**src/rtl/ex_pkg.sv**
```systemverilog
// Shared types for the EX stage: ALU/mult-div encodings, engine state and
// the control halves of the ID/EX and EX/MEM pipeline registers.
package ex_pkg;

    localparam int MD_CYCLES_DEF = 32;

    typedef enum logic [3:0] {
        ALU_ADD  = 4'd0,
        ALU_SUB  = 4'd1,
        ALU_AND  = 4'd2,
        ALU_OR   = 4'd3,
        ALU_XOR  = 4'd4,
        ALU_NOR  = 4'd5,
        ALU_SLT  = 4'd6,
        ALU_SLTU = 4'd7,
        ALU_SLL  = 4'd8,
        ALU_SRL  = 4'd9,
        ALU_SRA  = 4'd10,
        ALU_LUI  = 4'd11
    } alu_op_e;

    typedef enum logic [1:0] {
        MD_MULT  = 2'b00,
        MD_MULTU = 2'b01,
        MD_DIV   = 2'b10,
        MD_DIVU  = 2'b11
    } md_op_e;

    typedef enum logic [1:0] {
        MF_ALU = 2'b00,
        MF_HI  = 2'b01,
        MF_LO  = 2'b10
    } mf_sel_e;

    typedef enum logic {
        MD_IDLE = 1'b0,
        MD_BUSY = 1'b1
    } md_state_e;

    typedef struct packed {
        logic       valid;
        alu_op_e    alu_op;
        logic       md_start;
        mf_sel_e    mf_sel;
        logic       use_imm;
        logic [4:0] shamt;
        logic [4:0] rd;
        logic       reg_write;
        logic       mem_read;
        logic       mem_write;
    } idex_ctrl_t;

    typedef struct packed {
        logic       valid;
        logic [4:0] rd;
        logic       reg_write;
        logic       mem_read;
        logic       mem_write;
    } exmem_ctrl_t;

endpackage

```
**src/rtl/mult_div_iterativo.sv**
```systemverilog
// Iterative mult/div engine: one shift-add or restoring-subtract step per
// cycle on operand magnitudes, sign fix-up folded into the HI/LO write.
module mult_div_iterativo
    import ex_pkg::*;
#(
    parameter int WIDTH     = 32,
    parameter int MD_CYCLES = MD_CYCLES_DEF
) (
    input  logic             clock,
    input  logic             reset,
    input  logic             start,
    input  logic [1:0]       op,
    input  logic [WIDTH-1:0] a,
    input  logic [WIDTH-1:0] b,
    output md_state_e        state,
    output logic             last,
    output logic [WIDTH-1:0] hi,
    output logic [WIDTH-1:0] lo
);

    localparam int CW = (MD_CYCLES > 1) ? $clog2(MD_CYCLES) : 1;
    localparam logic [CW-1:0] CNT_LAST = CW'(MD_CYCLES - 1);

    md_state_e        state_next;
    logic [CW-1:0]    cnt;
    logic [WIDTH-1:0] acc, low, opnd, dividend;
    logic             is_div, neg_q, neg_r, div_zero;

    logic             start_div, a_neg, b_neg;
    logic [WIDTH-1:0] a_mag, b_mag;

    logic [WIDTH:0]     add_sum, shifted, trial;
    logic [WIDTH-1:0]   step_acc, step_low, quo, rem, hi_fin, lo_fin;
    logic [2*WIDTH-1:0] prod, prod_fix;

    // Handshake: start is a one-cycle request sampled at the edge the op
    // enters ID/EX; it is only accepted while IDLE or on the last BUSY cycle.
    // last marks the edge at which HI/LO are written and the engine frees up.
    assign start_div = op[1];
    assign a_neg     = !op[0] && a[WIDTH-1];
    assign b_neg     = !op[0] && b[WIDTH-1];
    assign a_mag     = a_neg ? -a : a;
    assign b_mag     = b_neg ? -b : b;

    assign last = (state == MD_BUSY) && (cnt == CNT_LAST);

    always_comb begin
        add_sum  = {1'b0, acc} + (low[0] ? {1'b0, opnd} : '0);
        shifted  = {acc, low[WIDTH-1]};
        trial    = shifted - {1'b0, opnd};
        step_acc = add_sum[WIDTH:1];
        step_low = {add_sum[0], low[WIDTH-1:1]};
        if (is_div) begin
            // trial[WIDTH] is the borrow: set means the divisor did not fit
            if (!trial[WIDTH]) begin
                step_acc = trial[WIDTH-1:0];
                step_low = {low[WIDTH-2:0], 1'b1};
            end else begin
                step_acc = shifted[WIDTH-1:0];
                step_low = {low[WIDTH-2:0], 1'b0};
            end
        end
    end

    always_comb begin
        prod     = {step_acc, step_low};
        prod_fix = neg_q ? -prod : prod;
        quo      = neg_q ? -step_low : step_low;
        rem      = neg_r ? -step_acc : step_acc;
        hi_fin   = prod_fix[2*WIDTH-1:WIDTH];
        lo_fin   = prod_fix[WIDTH-1:0];
        if (is_div) begin
            if (div_zero) begin
                hi_fin = dividend;
                lo_fin = '1;
            end else begin
                hi_fin = rem;
                lo_fin = quo;
            end
        end
    end

    always_ff @(posedge clock or posedge reset) begin
        if (reset) state <= MD_IDLE;
        else       state <= state_next;
    end

    always_comb begin
        state_next = state;
        case (state)
            MD_IDLE: if (start) state_next = MD_BUSY;
            MD_BUSY: if (last)  state_next = start ? MD_BUSY : MD_IDLE;
            default: state_next = MD_IDLE;
        endcase
    end

    always_ff @(posedge clock or posedge reset) begin
        if (reset) begin
            cnt      <= '0;
            acc      <= '0;
            low      <= '0;
            opnd     <= '0;
            dividend <= '0;
            is_div   <= 1'b0;
            neg_q    <= 1'b0;
            neg_r    <= 1'b0;
            div_zero <= 1'b0;
            hi       <= '0;
            lo       <= '0;
        end else begin
            if (state == MD_BUSY) begin
                cnt <= cnt + 1'b1;
                acc <= step_acc;
                low <= step_low;
                if (last) begin
                    hi <= hi_fin;
                    lo <= lo_fin;
                end
            end
            // A back-to-back start on the last cycle overrides the step update
            if (start) begin
                cnt      <= '0;
                acc      <= '0;
                low      <= start_div ? a_mag : b_mag;
                opnd     <= start_div ? b_mag : a_mag;
                dividend <= a;
                is_div   <= start_div;
                neg_q    <= a_neg ^ b_neg;
                neg_r    <= a_neg;
                div_zero <= (b == '0);
            end
        end
    end

endmodule

```
**src/rtl/estagio_execucao.sv**
```systemverilog
// MIPS EX stage: ID/EX register, single-cycle ALU, HI/LO read muxing,
// EX/MEM register and the stall interlock driven by the mult/div engine.
module estagio_execucao
    import ex_pkg::*;
#(
    parameter int WIDTH     = 32,
    parameter int MD_CYCLES = MD_CYCLES_DEF
) (
    input  logic             clock,
    input  logic             reset,
    input  logic             id_valid,
    input  logic             id_flush,
    input  logic [3:0]       id_alu_op,
    input  logic             id_md_start,
    input  logic [1:0]       id_md_op,
    input  logic [1:0]       id_mf_sel,
    input  logic             id_use_imm,
    input  logic [4:0]       id_shamt,
    input  logic [WIDTH-1:0] id_reg_a,
    input  logic [WIDTH-1:0] id_reg_b,
    input  logic [WIDTH-1:0] id_imm,
    input  logic [4:0]       id_rd,
    input  logic             id_reg_write,
    input  logic             id_mem_read,
    input  logic             id_mem_write,
    output logic             ex_stall,
    output logic             exmem_valid,
    output logic [WIDTH-1:0] exmem_result,
    output logic [WIDTH-1:0] exmem_store_data,
    output logic [4:0]       exmem_rd,
    output logic             exmem_reg_write,
    output logic             exmem_mem_read,
    output logic             exmem_mem_write
);

    idex_ctrl_t       id_ctrl, idex_c;
    logic [WIDTH-1:0] idex_a, idex_b, idex_imm;
    exmem_ctrl_t      exmem_c;

    md_state_e        md_state;
    logic             md_last, take_id, md_go;
    logic [WIDTH-1:0] hi, lo, op_b, alu_y, ex_result;

    // The final BUSY cycle does not stall: its edge both retires the op
    // and captures the next ID instruction.
    assign ex_stall = (md_state == MD_BUSY) && !md_last;
    assign take_id  = id_valid && !id_flush;
    assign md_go    = !ex_stall && take_id && id_md_start;

    always_comb begin
        id_ctrl           = '0;
        id_ctrl.valid     = 1'b1;
        id_ctrl.alu_op    = alu_op_e'(id_alu_op);
        id_ctrl.md_start  = id_md_start;
        id_ctrl.mf_sel    = mf_sel_e'(id_mf_sel);
        id_ctrl.use_imm   = id_use_imm;
        id_ctrl.shamt     = id_shamt;
        id_ctrl.rd        = id_rd;
        id_ctrl.reg_write = id_reg_write;
        id_ctrl.mem_read  = id_mem_read;
        id_ctrl.mem_write = id_mem_write;
    end

    always_ff @(posedge clock or posedge reset) begin
        if (reset) begin
            idex_c   <= '0;
            idex_a   <= '0;
            idex_b   <= '0;
            idex_imm <= '0;
        end else if (!ex_stall) begin
            if (take_id) begin
                idex_c   <= id_ctrl;
                idex_a   <= id_reg_a;
                idex_b   <= id_reg_b;
                idex_imm <= id_imm;
            end else begin
                idex_c   <= '0;
                idex_a   <= '0;
                idex_b   <= '0;
                idex_imm <= '0;
            end
        end
    end

    mult_div_iterativo #(
        .WIDTH    (WIDTH),
        .MD_CYCLES(MD_CYCLES)
    ) u_md (
        .clock(clock),
        .reset(reset),
        .start(md_go),
        .op   (id_md_op),
        .a    (id_reg_a),
        .b    (id_reg_b),
        .state(md_state),
        .last (md_last),
        .hi   (hi),
        .lo   (lo)
    );

    assign op_b = idex_c.use_imm ? idex_imm : idex_b;

    always_comb begin
        alu_y = '0;
        case (idex_c.alu_op)
            ALU_ADD:  alu_y = idex_a + op_b;
            ALU_SUB:  alu_y = idex_a - op_b;
            ALU_AND:  alu_y = idex_a & op_b;
            ALU_OR:   alu_y = idex_a | op_b;
            ALU_XOR:  alu_y = idex_a ^ op_b;
            ALU_NOR:  alu_y = ~(idex_a | op_b);
            ALU_SLT:  alu_y = {{(WIDTH-1){1'b0}}, $signed(idex_a) < $signed(op_b)};
            ALU_SLTU: alu_y = {{(WIDTH-1){1'b0}}, idex_a < op_b};
            ALU_SLL:  alu_y = op_b << idex_c.shamt;
            ALU_SRL:  alu_y = op_b >> idex_c.shamt;
            ALU_SRA:  alu_y = WIDTH'($signed(op_b) >>> idex_c.shamt);
            ALU_LUI:  alu_y = idex_imm << 16;
            default:  alu_y = '0;
        endcase
    end

    always_comb begin
        ex_result = alu_y;
        case (idex_c.mf_sel)
            MF_HI:   ex_result = hi;
            MF_LO:   ex_result = lo;
            default: ex_result = alu_y;
        endcase
    end

    // Mult/div ops never reach MEM/WB; they only update HI/LO
    always_ff @(posedge clock or posedge reset) begin
        if (reset) begin
            exmem_c          <= '0;
            exmem_result     <= '0;
            exmem_store_data <= '0;
        end else if (idex_c.valid && !idex_c.md_start) begin
            exmem_c.valid     <= 1'b1;
            exmem_c.rd        <= idex_c.rd;
            exmem_c.reg_write <= idex_c.reg_write;
            exmem_c.mem_read  <= idex_c.mem_read;
            exmem_c.mem_write <= idex_c.mem_write;
            exmem_result      <= ex_result;
            exmem_store_data  <= idex_b;
        end else begin
            exmem_c          <= '0;
            exmem_result     <= '0;
            exmem_store_data <= '0;
        end
    end

    assign exmem_valid     = exmem_c.valid;
    assign exmem_rd        = exmem_c.rd;
    assign exmem_reg_write = exmem_c.reg_write;
    assign exmem_mem_read  = exmem_c.mem_read;
    assign exmem_mem_write = exmem_c.mem_write;

endmodule

```
**config.mk**
```make
export PLATFORM = ihp-sg13g2
export DESIGN_NAME = estagio_execucao
export DESIGN_NICKNAME = d
export VERILOG_FILES = /design/src/rtl/ex_pkg.sv /design/src/rtl/mult_div_iterativo.sv /design/src/rtl/estagio_execucao.sv
export SDC_FILE = /design/constraint.sdc
export NUM_CORES = 2
export LEC_CHECK = 0
export ABC_AREA = 1
export BUFFER_PORTS_ARGS = -buffer_cell sg13g2_buf_2
export CORE_MARGIN = 25
export CORE_UTILIZATION = 60
export DETAILED_ROUTE_END_ITERATION = 10
export GPL_TIMING_DRIVEN = 0
export PLACE_DENSITY = 0.88
export SYNTH_ARGS = -nofsm -noshare
export SYNTH_HDL_FRONTEND = slang
export SYNTH_SLANG_ARGS = --single-unit
```
**constraint.sdc**
```tcl
create_clock -name clock -period 9.57 [get_ports clock]
set_input_delay 1.4355 -clock clock [delete_from_list [all_inputs] [get_ports clock]]
set_output_delay 1.4355 -clock clock [all_outputs]
set_load 0.02 [all_outputs]
```
==> results.py <==
metrics = {
    "outcome": {
        "status": "completed",
    },
    "worst_setup_path": {
        "cp-start-kind": "primary input",
        "worst_ep_required_time_ns": 9.75,
        "path_max_fanout": 3,
        "slowest_stage": "nand3_1",
        "end_kind": "flip-flop",
        "arrival_ns": 5.14,
        "crit_path_max_incr_delay_ns": 0.22,
        "crit_type": "in2reg",
        "cp_common_cell": "nor2_1",
    },
    "drt": {
        "dr.pass1.iters": 6,
        "vias": 38200,
        "drt_wl_total_um": 191000,
        "post-route-drc-count": 0,
        "wl_per_cell_um": 35.8,
        "drt_iter0_drc": 5343,
        "wl_metal3_um": 84400,
        "ant_nets": 0,
        "dr_wl_metal4_um": 31200,
        "avgViaCountPerCell": 7.14,
        "wl_metal2_um": 71200,
    },
    "placement": {
        "io_buffers": 178,
        "place.gp.congestion": 0.686,
        "post_dp_cell_area_um2": 61500,
        "post-place-ws_ns": 4.58,
        "dpl.hpwl_um": 156000,
    },
    "clock_tree": {
        "numCtsBuffers": 59,
        "cts.sinks": 393,
        "post-cts-setup-buffers": 0,
        "hold_buffers": 0,
        "path_clk_slew_ns": 0.03,
        "cts_root_buffer": "buf_16",
        "ctsResizeCount": 0,
        "cts.path.max_buffers": 3,
        "insertion_delay_ns": 0.31,
        "cts_tree": "built",
        "htreeDepth": 3,
    },
    "layout": {
        "insertedDiodeCount": 0,
        "final.fill_count": 4699,
        "area_delta_synth_final_pct": 11.6,
        "multi_input_area_um2": 30800,
        "register_area_um2": 19300,
        "finish.instance_area_um2": 64500,
        "final_common_cell": "nand2_1",
        "drive_above_1_share_pct": 10.7,
        "mostFrequentLayoutCells": "888 x nand2_1, 587 x inv_1, 554 x buf_1",
        "nNetsFinal": 5467,
    },
    "global_route": {
        "grt_pass1_wl_um": 274000,
        "antenna_found_initial": 0,
        "track_usage_pct": 18.5,
        "grt_max_degree": 11,
        "grt_pass1_vias": 34800,
        "grt_overflow": 0,
    },
    "die": {
        "start_util_pct": 61.0,
        "fp-row-count": 81,
        "die_area_um2": 130000,
        "die_w_um": 360,
        "core-area_um2": 94800,
        "die_h_um": 360,
        "n_tap_cell": 0,
        "ios": 197,
    },
    "timing": {
        "slew_headroom_pct": 80.7,
        "setup_slack_ns": 4.61,
        "finalHoldViolations": 0,
        "setup_violations": 0,
        "clock_skew_ns": 0.0184,
        "fmax_ghz": 0.201,
        "period_share_pct": 51.9,
        "rsz0062_at_grt": "false",
        "min_period_ns": 4.96,
        "tightest_slew_ns": 0.484,
        "slew_violations": 0,
        "drv_fanout": 0,
    },
    "pwr": {
        "cellLeakagePower_nw": 2310,
        "powerDensity_nw_per_um2": 175,
        "ir_worst_vdd_mv": 6.01,
        "total_power_mw": 11.3,
    },
    "synthesis": {
        "ys_seq_area_share_pct": 33.3,
        "synth-seq-cells": 393,
        "syn_avg_cell_area_um2": 12.0,
        "ys.warnings.count": 1,
        "synthDistinctLibCells": 39,
        "netlist_instances": 4817,
        "synth_area_um2": 57800,
        "syn_nets": 4940,
        "ys.flop_type": "dfrbpq_1",
    },
    "job": {
        "cap_viol_max_count": 0,
    },
    "min_path": {
        "hold_class": "reg2reg",
    },
}
[report_power, final]
part | switching, mW | total [mW] | internal [mW]
sequential | 0.292 | 3.44 | 3.15
combinational | 4.12 | 6.29 | 2.17
clock | 0.537 | 1.54 | 1.00
total | 4.95 | 11.3 | 6.32
[final cells by class]
class,instances,area share [%]
multi-input cells,3435,47.8
flip-flops and latches,393,29.8
plain buffers,368,6.53
repair buffers,466,5.74
inverters,621,5.41
clock buffers,66,4.64
clock inverters,1,0.00844
[layer usage]
metal	track usage, %	vias to the layer above	part of all wire, %
Metal2	39.6	17200	37
Metal1	-	17000	-
Metal4	4.76	395	16
Metal5	0.693	-	2.4
Metal3	30.1	3642	44
[Yosys cell counts, types with 43 or more instances]
cell,instances,area (um2)
nor2_1,492,3570
buf_1,266,1930
and2_1,43,390
nand2b_1,69,626
dfrbpq_1,393,19300
a21oi_1,351,3180
inv_1,586,3190
nor3_1,81,735
a221oi_1,53,769
nand2_2,102,1110
o21ai_1,514,4660
a22oi_1,162,1760
nor2b_1,47,426
xnor2_1,107,1550
nor2_2,68,740
nand2_1,888,6440
nand3_1,274,2490
[final timing paths]
path	startpoint	end	slack [ns]	cells past startpoint
min	idex_c[4]	exmem_rd[1]	0.27	2
min reg2reg	idex_c[4]	exmem_rd[1]	0.27	2
max in group asynchronous	reset	idex_imm[9]	6.42	8
min in group asynchronous	reset	u_md.opnd[31]	1.84	4
max	id_reg_a[2]	u_md.low[31]	4.61	30
max reg2reg	idex_c[13]	exmem_result[24]	4.88	29
[cell families after synthesis]
group | count (synthesis) | synth area share, %
buf+inv | 989 | 13.3
xor+xnor | 136 | 3.42
flops | 393 | 33.3
compound gates | 1122 | 18.9
mux | 4 | 0.126
simple gates | 2173 | 30.9
[stage by stage]
| step | TNS (ns) | instances | hold WS (ns) | utilization, % |
|---|---|---|---|---|
| 6_report | 0 | 5350 | 0.272 | 68.0 |
| 3_3_place_gp | -475.55 | 4995 | 0.257 | 62.7 |
| 2_1_floorplan | 0 | 4817 | 0.240 | - |
| 4_1_cts | 0 | 5349 | 0.272 | 68.0 |
| 3_5_place_dp | 0 | 5282 | 0.262 | 64.9 |
| 5_1_grt | 0 | 5350 | 0.283 | 68.0 |
[worst max-delay path: cells and delay by family]
family | cells | cell delay [ns]
buffers and inverters | 5 | 0.34
and+or+nand+nor | 22 | 3.01
AOI/OAI and AO/OA | 3 | 0.34
No activity file was read; power rests on OpenSTA's default activity.
